File: src/rtl/id_pipe.sv
// Instruction decode stage: decodes a small MIPS-style logic subset, resolves operands
// through a forwarding network, detects load-use hazards and drives a registered ID->EX slot.
module id_pipe #(
  parameter int DATA_W = 32,
  parameter int REG_AW = 5,
  parameter int FWD_N  = 2,
  parameter int CNT_W  = 16
) (
  input  logic                      clk,
  input  logic                      rst,
  input  logic                      in_valid,
  output logic                      in_ready,
  input  logic [31:0]               in_inst,
  input  logic [DATA_W-1:0]         in_pc,
  output logic                      re1,
  output logic                      re2,
  output logic [REG_AW-1:0]         raddr1,
  output logic [REG_AW-1:0]         raddr2,
  input  logic [DATA_W-1:0]         rdata1,
  input  logic [DATA_W-1:0]         rdata2,
  input  logic [FWD_N-1:0]          fwd_we,
  input  logic [FWD_N*REG_AW-1:0]   fwd_addr,
  input  logic [FWD_N*DATA_W-1:0]   fwd_data,
  input  logic                      ex_load,
  input  logic                      flush,
  output logic                      out_valid,
  input  logic                      out_ready,
  output logic [7:0]                out_aluop,
  output logic [DATA_W-1:0]         out_op1,
  output logic [DATA_W-1:0]         out_op2,
  output logic                      out_we,
  output logic [REG_AW-1:0]         out_waddr,
  output logic [DATA_W-1:0]         out_pc,
  output logic                      out_illegal,
  output logic [CNT_W-1:0]          stall_cnt
);

  logic [5:0]        opc, funct;
  logic [7:0]        aluop_d;
  logic              we_d, illegal_d;
  logic [REG_AW-1:0] dst_d, a0;
  logic [DATA_W-1:0] imm_d, op1_d, op2_d;
  logic              hazard, free;
  logic              unused_shamt;

  assign opc          = in_inst[31:26];
  assign funct        = in_inst[5:0];
  assign raddr1       = REG_AW'(in_inst[25:21]);
  assign raddr2       = REG_AW'(in_inst[20:16]);
  assign unused_shamt = ^in_inst[10:6];

  always_comb begin
    aluop_d   = 8'h00;
    re1       = 1'b0;
    re2       = 1'b0;
    we_d      = 1'b0;
    illegal_d = 1'b0;
    dst_d     = REG_AW'(in_inst[20:16]);
    imm_d     = DATA_W'(in_inst[15:0]);
    case (opc)
      6'h0C: begin aluop_d = 8'h24; re1 = 1'b1; we_d = 1'b1; end
      6'h0D: begin aluop_d = 8'h25; re1 = 1'b1; we_d = 1'b1; end
      6'h0E: begin aluop_d = 8'h26; re1 = 1'b1; we_d = 1'b1; end
      6'h0F: begin
        aluop_d = 8'h0F;
        we_d    = 1'b1;
        imm_d   = DATA_W'({in_inst[15:0], 16'h0000});
      end
      6'h00: begin
        if (funct >= 6'h24 && funct <= 6'h27) begin
          aluop_d = {2'b00, funct};
          re1     = 1'b1;
          re2     = 1'b1;
          we_d    = 1'b1;
          dst_d   = REG_AW'(in_inst[15:11]);
        end else begin
          illegal_d = 1'b1;
        end
      end
      default: illegal_d = 1'b1;
    endcase
  end

  // Lowest forwarding index is the youngest producer, so it is applied last and wins.
  function automatic logic [DATA_W-1:0] resolve(
    input logic                    en,
    input logic [REG_AW-1:0]       a,
    input logic [DATA_W-1:0]       rf,
    input logic [DATA_W-1:0]       dflt,
    input logic [FWD_N-1:0]        fw,
    input logic [FWD_N*REG_AW-1:0] fa,
    input logic [FWD_N*DATA_W-1:0] fd
  );
    logic [DATA_W-1:0] v;
    v = rf;
    for (int i = FWD_N - 1; i >= 0; i--)
      if (fw[i] && fa[i*REG_AW +: REG_AW] == a) v = fd[i*DATA_W +: DATA_W];
    if (a == '0) v = '0;
    if (!en) v = dflt;
    return v;
  endfunction

  always_comb begin
    op1_d = resolve(re1, raddr1, rdata1, '0,    fwd_we, fwd_addr, fwd_data);
    op2_d = resolve(re2, raddr2, rdata2, imm_d, fwd_we, fwd_addr, fwd_data);
  end

  assign a0     = fwd_addr[REG_AW-1:0];
  assign hazard = in_valid & ex_load & fwd_we[0] & (a0 != '0) &
                  ((re1 & (raddr1 == a0)) | (re2 & (raddr2 == a0)));
  assign free   = ~out_valid | out_ready;
  // A flush always consumes the input, even while stalled or back-pressured.
  assign in_ready = ~rst & (flush | (~hazard & free));

  always_ff @(posedge clk) begin
    if (rst) begin
      out_valid   <= 1'b0;
      out_we      <= 1'b0;
      out_illegal <= 1'b0;
      out_aluop   <= 8'h00;
      out_op1     <= '0;
      out_op2     <= '0;
      out_waddr   <= '0;
      out_pc      <= '0;
      stall_cnt   <= '0;
    end else begin
      if (flush) begin
        out_valid <= 1'b0;
        out_we    <= 1'b0;
      end else if (free) begin
        out_valid   <= in_valid & ~hazard;
        out_we      <= in_valid & ~hazard & we_d & ~illegal_d;
        out_illegal <= illegal_d;
        out_aluop   <= aluop_d;
        out_op1     <= op1_d;
        out_op2     <= op2_d;
        out_waddr   <= dst_d;
        out_pc      <= in_pc;
      end
      if (hazard && !flush && stall_cnt != '1)
        stall_cnt <= stall_cnt + 1'b1;
    end
  end

endmodule

File: config.mk
export PLATFORM = ihp-sg13g2
export DESIGN_NAME = id_pipe
export DESIGN_NICKNAME = d
export VERILOG_FILES = /design/src/rtl/id_pipe.sv
export SDC_FILE = /design/constraint.sdc
export NUM_CORES = 1
export LEC_CHECK = 0
export BUFFER_PORTS_ARGS = -buffer_cell sg13g2_buf_2
export CAP_MARGIN = 40
export CORE_ASPECT_RATIO = 1.75
export CORE_MARGIN = 20
export CORE_UTILIZATION = 41
export CTS_CLUSTER_DIAMETER = 40
export DETAILED_ROUTE_END_ITERATION = 10
export GPL_TIMING_DRIVEN = 1
export PLACE_DENSITY = 0.7
export SYNTH_ARGS = -nofsm -noshare
export SYNTH_HDL_FRONTEND = slang
export SYNTH_SLANG_ARGS = --single-unit
File: constraint.sdc
create_clock -name clk -period 2.8 [get_ports clk]
set_input_delay 0.14 -clock clk [delete_from_list [all_inputs] [get_ports clk]]
set_output_delay 0.14 -clock clk [all_outputs]
set_load 0.005 [all_outputs]
After elaboration in Yosys (flattened, before gate mapping)
Index checks and enable logic that the tools add are counted.
{ "totals": {"ff_bits": 128, "inputBits": 210, "out_inout_bits": 141} }
{ "op_classes": {"add_sub_neg": 1, "magnitude_cmp": 2, "eq_ne": 11, "muxes": 19, "bitwise": 19, "n_reduce_logical": 16} }
{ "ops": {"columns": ["operator", "count"], "rows": [
  ["two-way mux 32 bit", 9],
  ["== test 5 bit", 6],
  ["one-hot mux 6 bit (5 select lines)", 1],
  ["== test 6 x 4 -> 1 bit, second input constant", 4],
  ["adder 16 x 1 -> 16 bit, second input constant", 1],
  ["inequality test 16 bit, second input constant", 1],
  ["bitwise AND 1 bit", 11],
  ["zero test 5 bit", 2],
  ["two-way mux 5 bit", 2],
  ["logical AND 1 bit", 7],
  ["greater-or-equal comparator 6 bit, second input constant", 1],
  ["less-or-equal comparator 6 bit, second input constant", 1],
  ["zero test 6 bit", 1],
  ["two-way mux 6 bit", 1],
  ["one-hot mux 1 bit (2 select lines)", 3],
  ["NOT 1 bit", 5],
  ["nonzero test 5 bit", 1],
  ["OR reduction 4 bit", 1],
  ["two-way mux 1 bit", 3],
  ["OR 1 bit", 3],
  ["OR reduction 3 bit", 1],
  ["AND reduction 2 bit", 1],
  ["OR reduction 2 bit", 1],
  ["zero test 1 bit", 1]
]} }

Logic depth before layout (Yosys ltp)
Gate-level depths: netlist of run 1.
{ "logic_depth": {"depth_word": 11, "ltp_mapped": 9} }

Least setup slack after synthesis of run 1
No wires, ideal clock.
{ "synth_path": {"path_type": "input -> register", "start": "input port in_inst[16]", "end": "register out_op2[16]", "setup_time_ns": 0.126, "arrival_ns": 1.164, "t_required_ns": 2.674, "path_slack_ns": 1.510, "path_stages": 9, "n_path_buf": 2, "cell_sequence": "xor2_1 nor4_1 nand3_1 buf_1 buf_2 mux2_1 mux2_1 a221oi_1 nor3_1"} }
{ "synth_via": {"elab_chain_len": 6, "elab_cells_between_ends": 9, "classes_between": "eq/ne: 2; mux: 4; reduce/logical: 3"} }
{ "synth_rtl": {"columns": ["element", "line_no", "rtl"], "rows": [
  ["from (decl)", "13", "input logic [31:0] in_inst,"],
  ["== test 5 bit", "97", "if (fw[i] && fa[i*REG_AW +: REG_AW] == a) v = fd[i*DATA_W +: DATA_W];"],
  ["logical AND 1 bit", "97", null],
  ["two-way mux 32 bit (2 in a row)", "97", null],
  ["two-way mux 32 bit (*)", "98", "if (a == '0) v = '0;"],
  ["two-way mux 32 bit (*)", "99", "if (!en) v = dflt;"],
  ["to (signal assigned)", "136", "out_op2 <= op2_d;"],
  ["to (decl)", "30", "output logic [DATA_W-1:0] out_op2,"]
]} }
Every way passes the cells marked *; elsewhere a longest branch is shown, timed or not.
A chain may end at the register's enable or synchronous reset.

Worst setup path after layout of run 1
{ "layout_path": {"start": "input port in_inst[29]", "end": "output port in_ready"} }
{ "layout_via": {"elab_chain_len": 10, "elab_cells_between_ends": 15, "classes_between": "eq/ne: 3; mux: 2; bitwise: 8; reduce/logical: 2"} }
{ "layout_rtl": {"columns": ["element", "line_no", "rtl"], "rows": [
  ["== test 6 x 4 -> 1 bit", "60", "case (opc)"],
  ["OR reduction 3 bit (no line)", null, null],
  ["one-hot mux 1 bit (2 select lines)", "60", null],
  ["bitwise AND 1 bit", "110", "((re1 & (raddr1 == a0)) | (re2 & (raddr2 == a0)));"],
  ["OR 1 bit (*)", "110", null],
  ["bitwise AND 1 bit (*)", "109", "assign hazard = in_valid & ex_load & fwd_we[0] & (a0 != '0) &"],
  ["NOT 1 bit (*)", "113", "assign in_ready = ~rst & (flush | (~hazard & free));"],
  ["bitwise AND 1 bit (*)", "113", null],
  ["OR 1 bit (*)", "113", null],
  ["bitwise AND 1 bit (*)", "113", null],
  ["to (decl)", "12", "output logic in_ready,"]
]} }
Marks and branches as above.

==> impl_metrics.ini, run 1 <==
[floorplan]
io_pins = 351
fp-row-count = 61
start_util_pct = 42.2
die_w_um = 175
fp.coreArea_um2 = 31000
die_h_um = 276
nWellTaps = 0
die_area_um2 = 48400

[detailed_routing]
wl_per_cell_um = 29.6
drtIter0Drc = 390
final_antenna_net_count = 0
wl_metal2_mm = 21.0
drc = 0
vias_per_cell = 5.42
routed-wl-metal4_mm = 1.85
routed_wl_mm = 40.6
vias = 7447
first_pass_iters = 4
wl_metal3_mm = 17.8

[yosys]
yosysTopAreaCell = dfrbpq_1
synth-seq-area-share_pct = 46.8
synthCells = 807
synthesis.area_um2 = 13100
synth_cell_type_count = 29
syn_area_per_cell_um2 = 16.2
ys_top_cells_by_area = dfrbpq_1, mux2_1, a21oi_1
ys_ff_latch = 125
yosysTopAreaCellShare_pct = 46.8
yosys_warnings = 1

[clock_network]
clkTransAtPathRegs_ps = 20
h-tree-depth = 5
cts_sinks = 125
cts_setup_buffers = 0
cts_tree = built
clkLatencyLatePin_ps = 360
cts_inserted_buffers = 49
cts_root_buffer = buf_8
clk_path_buf_depth = 3

[layout]
fill_cells = 1677
regArea_um2 = 6120
layout_common_cells = buf_2, dfrbpq_1, tiehi
areaGrowthSynthToFinish_pct = 47.2
n_antenna_cell = 0
fin_nets = 1584
mostFrequentLayoutCell = buf_2
drive_above_1_share_pct = 29.3
multi_input_area_um2 = 6290

[place]
port_buffers = 347
gp_congestion = 0.618
dp_slack_ps = 813
hpwl_mm = 33.1

[sta]
fin_setup_tns_ps = 0
max_freq_ghz = 0.545
finalHoldViolCount = 0
maxSlewViolCount = 0
rsz0062_at_grt = no
min_period_ps = 1840
relSlewSlack_pct = 83.9
setup_viol = 0
drv_fanout = 1
setup_slack_ps = 965
post-route-period-util_pct = 65.5
fin_skew_ps = 4.61
worst_slew_pin_slew_ps = 405

[grt]
grt_pass1_vias = 7805
grt_use_total_pct = 11.1
grt_overflow = 0
grt_max_degree = 17
grt_antenna_before_repair = 0
grt_pass1_wl_mm = 59.1

[setup_path]
path_buf_inv = 3
slowest_stage = nor3_2
cp_top_family = simple AND/OR/NAND/NOR gates
arrival_ps = 1700
critPathMaxStageDelay_ps = 340
startpoint_type = primary input
cp_max_fo = 8
critical_path.cell_chain = buf_2 -> nor2_1 -> nand4_1 -> nor3_2 -> a21oi_2 -> buf_1 -> or2_1 -> a21oi_1 -> nor2_1 -> buf_2
worstSetupPathType = primary input to primary output
end_kind = primary output
required_ps = 2660

[min_path]
holdCritPathClass = primary input to register

[pwr]
power_frac_clock_pct = 44.6
pwr-share-comb_pct = 8.7
power_frac_seq_pct = 46.8
p_leak_nw = 859
powerDensity_nw_per_um2 = 280
p_int_mw = 4.42
ir_drop_mv = 6.98
p_sw_uw = 960
sw_frac_of_total_pct = 17.8

[outcome]
status = finished with violations
violations = max-fanout violations

[run]
cap_violations = 0
==> cell families after synthesis <==
logic type / Yosys count / synth area share, %
and+or+nand+nor: 283 / 18.0
AOI/OAI and AO/OA: 207 / 16.7
DFF: 125 / 46.8
buffers and inverters: 87 / 5.01
muxes: 72 / 9.99
xor gates and xnor gates: 31 / 3.44
other: 2 / 0.111
==> sequential cells by signal (all words and copies together), names as in the netlist <==
name and cells:
out_op2 32, out_waddr 5, out_illegal 1, out_we 1, out_op1 32, out_aluop 5, out_pc 32, out_valid 1
stall_cnt 16
==> cell type report <==
cell class	instances	area share (%)
flip-flops and latches	125	31.8
clock inverters	3	0.0848
tie cells	128	4.83
inverters	7	0.198
multi-input cells	593	32.7
clock buffers	49	7.81
repair buffers	470	22.6
==> layer usage <==
metal   vias up  part of all wire (%)  GRT usage [%]
Metal1     3933                     -              -
Metal2     3356                    52           27.4
Metal3      150                    44           17.0
Metal4        8                   4.5           1.38
Metal5        -                 0.015              0
==> worst paths after layout <==
kind	cells after the start	endpoint	slack, ps	from
worst max-delay path	10	in_ready	960	in_inst[29]
worst min-delay path	3	out_aluop[0]	30	in_inst[26]
worst max register to register	9	out_pc[2]	1130	out_valid
worst min register to register	2	out_pc[7]	290	out_pc[7]
==> cell usage after synthesis <==
cell,instances
nand2_1,81
mux2_1,72
nand4_1,7
buf_4,1
xnor2_1,19
nand2b_1,5
tielo,1
and3_1,3
buf_1,63
nor2b_2,1
nor2_1,73
dfrbpq_1,125
nor4_1,10
a21o_1,32
and2_1,3
nor3_2,2
or4_1,1
nor3_1,50
nor2b_1,40
a21oi_1,105
buf_2,16
tiehi,1
xor2_1,12
inv_1,7
o21ai_1,36
a21oi_2,2
nand3_1,5
a221oi_1,32
or2_1,2
==> what timing repair did <==
item | 4_1_cts | 5_1_grt
endpoints found under the hold margin | 34 | 0
gates resized for setup | 0 | 0
hold buffers | 34 | 0
==> through the flow <==
step	hold WS (ps)	utilization, %	total power [mW]	area [µm²]	instances
floorplan	246	-	2.72	14000	933
global placement	274	55.4	2.96	17200	1289
detailed placement	282	55.4	2.97	17200	1289
CTS	14.3	62.1	5.40	19300	1375
global route	8.18	62.1	5.55	19300	1375
finish	27.1	62.1	5.39	19300	1375
==> power by group through the flow <==
stage	sequential, mW	clock, mW	combinational, mW
final	2.52	2.40	0.467
after global routing	2.52	2.51	0.513
after CTS	2.52	2.43	0.462
after detailed placement	2.54	0	0.431
after global placement	2.53	0	0.427
after floorplan	2.53	0	0.191
==> tightest hold or removal path: stages <==
cell and delay [ps]:
buf_2 70, a221oi_1 100, nor3_1 50
Note: power is estimated with default switching activity, not from simulation.
==> run 2: changes to the inputs <==
Clock period 2.8 ns to 1.9 ns, I/O delays scaled along.
==> run 2 against run 1 <==
Against the previous run:
- the flow still finishes with violations (max-fanout violations)
- die area unchanged
- worst setup slack got worse by 820 ps
- highest routed layer unchanged
- via count rose by 2.2%
- non-clock buffer count up 31
==> impl_metrics.ini, run 2 (synthesized netlist as in run 1, its figures left out) <==
[outcome]
status = finished with violations
violations = max-fanout violations

[setup_path]
end_kind = primary output
critical_path.cell_chain = dlygate4sd3_1 -> buf_2 -> nor2b_1 -> nand4_1 -> nor3_2 -> a21oi_2 -> or2_1 -> a21oi_1 -> nor2_1 -> buf_2
r2r-start = stall_cnt[2]
required_ps = 1800
critPathMostFrequentCell = buf_2
worstSetupEndpoint = in_ready
r2r_cells = 7
slowest_stage = dlygate4sd3_1
cp_max_fo = 7
worstSetupPathType = primary input to primary output
r2r-end = stall_cnt[14]
crit_start = in_inst[2]
r2r_slack_ps = 420
startpoint_type = primary input
arrival_ps = 1660
critPathMaxStageDelay_ps = 360

[place]
gp_congestion = 0.626
place_area_um2 = 17300
port_buffers = 347
dp_cells = 1304
hpwl_mm = 33.5
dp_slack_ps = 237

[clock_network]
cts_tree = built
clk_path_buf_depth = 3
cts_sinks = 125
cts_root_buffer = buf_8
h-tree-depth = 5
clkLatencyLatePin_ps = 370
clkTransAtPathRegs_ps = 30
cts_inserted_buffers = 49

[pwr]
powerDensity_nw_per_um2 = 404
p_leak_nw = 848
ir_drop_mv = 25.9

[grt]
grt_use_total_pct = 11.2
grt_overflow = 0
grt_antenna_before_repair = 0
grt_pass1_wl_mm = 58.9
grt_max_degree = 17
grt_pass1_vias = 7904

[sta]
min_period_ps = 1750
finalHoldViolCount = 0
relSlewSlack_pct = 85.0
fin_skew_ps = 7.16
maxSlewViolCount = 0
post-route-period-util_pct = 92.2
fin_setup_tns_ps = 0
max_freq_ghz = 0.571
setup_slack_ps = 149
worst_slew_pin_slew_ps = 377
rsz0062_at_grt = no
setup_viol = 0
drv_fanout = 1

[min_path]
holdCritPathClass = primary input to register
hold_depth = 3

[floorplan]
die_area_um2 = 48400
die_h_um = 276
die_w_um = 175
nWellTaps = 0
io_pins = 351
fp.coreArea_um2 = 31000
start_util_pct = 42.2
fp-row-count = 61

[detailed_routing]
final_antenna_net_count = 0
wl_per_cell_um = 29.1
routed-wl-metal4_mm = 2.13
drc = 0
first_pass_iters = 4
wl_metal3_mm = 17.5
routed_wl_mm = 40.9
vias_per_cell = 5.41
wl_metal2_mm = 21.3
drtIter0Drc = 353
vias = 7609

[layout]
top_regs = out_op1 x32, out_op2 x32, out_pc x32
fin_area_um2 = 19700
n_antenna_cell = 0
areaGrowthSynthToFinish_pct = 50.2
mostFrequentLayoutCell = buf_2
final_cells = 1406
fill_cells = 1623
fin_nets = 1615
layout_common_cells = buf_2, dfrbpq_1, tiehi
drive_above_1_share_pct = 29.4

[run]
cap_violations = 0
## run 2: changes by cell type in the layout (fill, tap and decap cells not counted)
cell / before / now
buf_4: 0 / 4
dlygate4sd3_1: 34 / 47
buf_8: 33 / 34
buf_1: 87 / 94
buf_2: 349 / 355
## run 2: through the flow
step	hold slack [ps]	util [%]	power, mW
2_1_floorplan	201	-	4.01
3_3_place_gp	265	56.0	4.37
3_5_place_dp	272	56.0	4.38
4_1_cts	0.0176	63.2	7.95
5_1_grt	1.50	63.4	8.17
6_report	5.38	63.4	7.93
## run 2: cell type report
cell class | instances | area [µm²] | area share, %
clock buffer | 49 | 1500 | 7.65
timing repair buffer | 501 | 4750 | 24.2
inverter | 7 | 38.1 | 0.194
tie | 128 | 929 | 4.73
clock inverter | 3 | 16.3 | 0.0831
multi-input combinational | 593 | 6290 | 32.0
sequential | 125 | 6120 | 31.2
## run 2: what timing repair did
item	in CTS	in global routing
hold buffers	45	2
endpoints found under the hold margin	44	2
setup buffers	0	3
setup endpoints to repair	0	1
gates resized for setup	0	0
## run 2: worst min-delay path by stage
stage / to / from / slack (ps)
after floorplan: out_pc[0] / in_pc[0] / 200
after global placement: out_pc[13] / in_pc[13] / 260
after detailed placement: out_pc[25] / in_pc[25] / 270
after CTS: out_op1[4] / fwd_data[4] / 0.02
after global routing: out_op1[19] / fwd_data[19] / 1
final: out_op2[15] / in_inst[15] / 5
## run 2: report_power, final
part | switching, mW | internal, mW
Clock | 1.01 | 2.49
Combinational | 0.349 | 0.364
Sequential | 0.0304 | 3.68
Total | 1.39 | 6.54
## run 2: layer usage
metal / vias to the layer above / share of wire, % / global-route usage (%)
Metal1: 4004 / - / -
Metal2: 3427 / 52 / 27.8
Metal3: 174 / 43 / 16.8
Metal4: 4 / 5.2 / 1.51
Metal5: - / 0.0098 / 0
## run 2: worst max-delay path, delay by kind of cell
family / cells / cell delay, ps
buffers and inverters: 3 / 540
AND/OR/NAND/NOR: 5 / 750
AO/OA/AOI/OAI: 2 / 270
==> run 3: changes to the inputs <==
Settings changed: CAP_MARGIN 40 to 20, CORE_UTILIZATION 41 to 29, PLACE_DENSITY 0.7 to not set.
==> run 3 against run 2 <==
Against the previous run:
- the flow still finishes with violations (max-fanout violations)
- power up 1.2%
- critical path depth down 2
- worst setup slack worse by 2.7 ps
- maximum frequency down 0.16%
- wire length up 11%
- final cell count up 2.6%
- non-clock buffer count up 37
- clock-buffer cell count unchanged
- clock skew down 0.92 ps
- flip-flop and latch count unchanged
- via count up 2.3%
- critical endpoint is now re2
- largest power group unchanged
==> impl_metrics.ini, run 3 (synthesized netlist as in run 1, its figures left out) <==
[place]
port_buffers = 347
dp_cells = 1308
hpwl_mm = 37.3
gp_congestion = 0.596

[setup_path]
end_kind = primary output
worstSetupPathType = primary input to primary output
required_ps = 1800
startpoint_type = primary input
cp_max_fo = 6
r2r_slack_ps = 420
arrival_ps = 1660
r2r_cells = 7

[layout]
fin_nets = 1652
drive_above_1_share_pct = 29.6
regArea_um2 = 6120
top_regs = out_op1 x32, out_op2 x32, out_pc x32
areaGrowthSynthToFinish_pct = 55.5
final_cells = 1443
mostFrequentLayoutCell = buf_2
multi_input_area_um2 = 6290
n_antenna_cell = 0
fill_cells = 2649
layout_common_cells = buf_2, dfrbpq_1, tiehi

[pwr]
p_leak_nw = 1640
p_total_mw = 8.03
powerDensity_nw_per_um2 = 395
ir_drop_mv = 9.26

[floorplan]
fp.coreArea_um2 = 44200
start_util_pct = 29.6
die_h_um = 321
die_w_um = 201
fp-row-count = 73
die_area_um2 = 64400
nWellTaps = 0
io_pins = 351

[sta]
whs_ps = 23.4
max_freq_ghz = 0.570
worst_slew_pin_slew_ps = 386
relSlewSlack_pct = 84.6
drv_fanout = 1
post-route-period-util_pct = 92.3
setup_viol = 0
fin_setup_tns_ps = 0
finalHoldViolCount = 0
min_period_ps = 1750
fin_skew_ps = 6.23
maxSlewViolCount = 0
rsz0062_at_grt = no

[clock_network]
cts_sinks = 125
cts_tree = built
clkTransAtPathRegs_ps = 30
cts_inserted_buffers = 49
clkLatencyLatePin_ps = 370
cts_root_buffer = buf_8
h-tree-depth = 5
clk_path_buf_depth = 3

[detailed_routing]
wl_metal3_mm = 18.9
vias = 7783
routed_wl_mm = 45.3
first_pass_iters = 5
drc = 0
vias_per_cell = 5.39
routed-wl-metal4_mm = 1.16
final_antenna_net_count = 0
wl_metal2_mm = 25.2
wl_per_cell_um = 31.4
drtIter0Drc = 404

[run]
cap_violations = 0

[grt]
grt_overflow = 0
grt_max_degree = 17
grt_use_total_pct = 9.15
grt_antenna_before_repair = 0
grt_pass1_vias = 8273
grt_pass1_wl_mm = 63.9

[min_path]
hold_depth = 3
holdCritPathClass = primary input to register

[outcome]
status = finished with violations
violations = max-fanout violations
[run 3: changes by cell type in the layout (fill, tap and decap cells not counted), sizes merged]
cell         before  now
dlygate4sd3      47   82
buf             503  505
[run 3: per-stage QoR]
| stage | util (%) | instance area [µm²] | setup slack (ps) |
|---|---|---|---|
| 6_report | 46.0 | 20300 | 146 |
| 5_1_grt | 46.0 | 20300 | 5.21 |
| 4_1_cts | 46.0 | 20300 | 97.8 |
| 3_5_place_dp | 39.5 | 17500 | 89.4 |
| 3_3_place_gp | 39.5 | 17500 | 144 |
| 2_1_floorplan | - | 14000 | 655 |
[run 3: timing repair]
item / 4_1_cts / 5_1_grt
setup buffers: 0 / 1
hold endpoints to repair: 77 / 0
gates resized for setup: 0 / 0
endpoints found under the setup margin: 0 / 1
hold buffers: 82 / 0
[run 3: layout make-up]
type,count,area share (%)
multi-input cells,593,30.9
flip-flops and latches,125,30.1
repair buffers,538,26.7
clock buffers,49,7.40
tie cells,128,4.57
inverters,7,0.187
clock inverters,3,0.0803
[run 3: where the power goes]
| part | switching (mW) | internal [mW] |
|---|---|---|
| Combinational | 0.372 | 0.411 |
| Sequential | 0.0299 | 3.68 |
| Clock | 1.04 | 2.50 |
[run 3: path summary, 6_finish.rpt]
path / from / to
min: in_inst[14] / out_op2[14]
max reg2reg: out_valid / out_pc[20]
min reg2reg: out_we / out_we
max: in_inst[5] / re2
[run 3: worst max-delay path, cell delays in order]
cell           delay [ps]
dlygate4sd3_1         360
buf_2                 120
nor2b_2               110
nand4_1               220
nor3_2                220
buf_1                 180
buf_1                 220
buf_2                 140
[run 3: per-layer routing]
metal / GRT usage (%) / share of wire [%]
Metal3: 13.6 / 42
Metal5: 0 / 0
Metal4: 0.0677 / 2.6
Metal2: 24.0 / 56
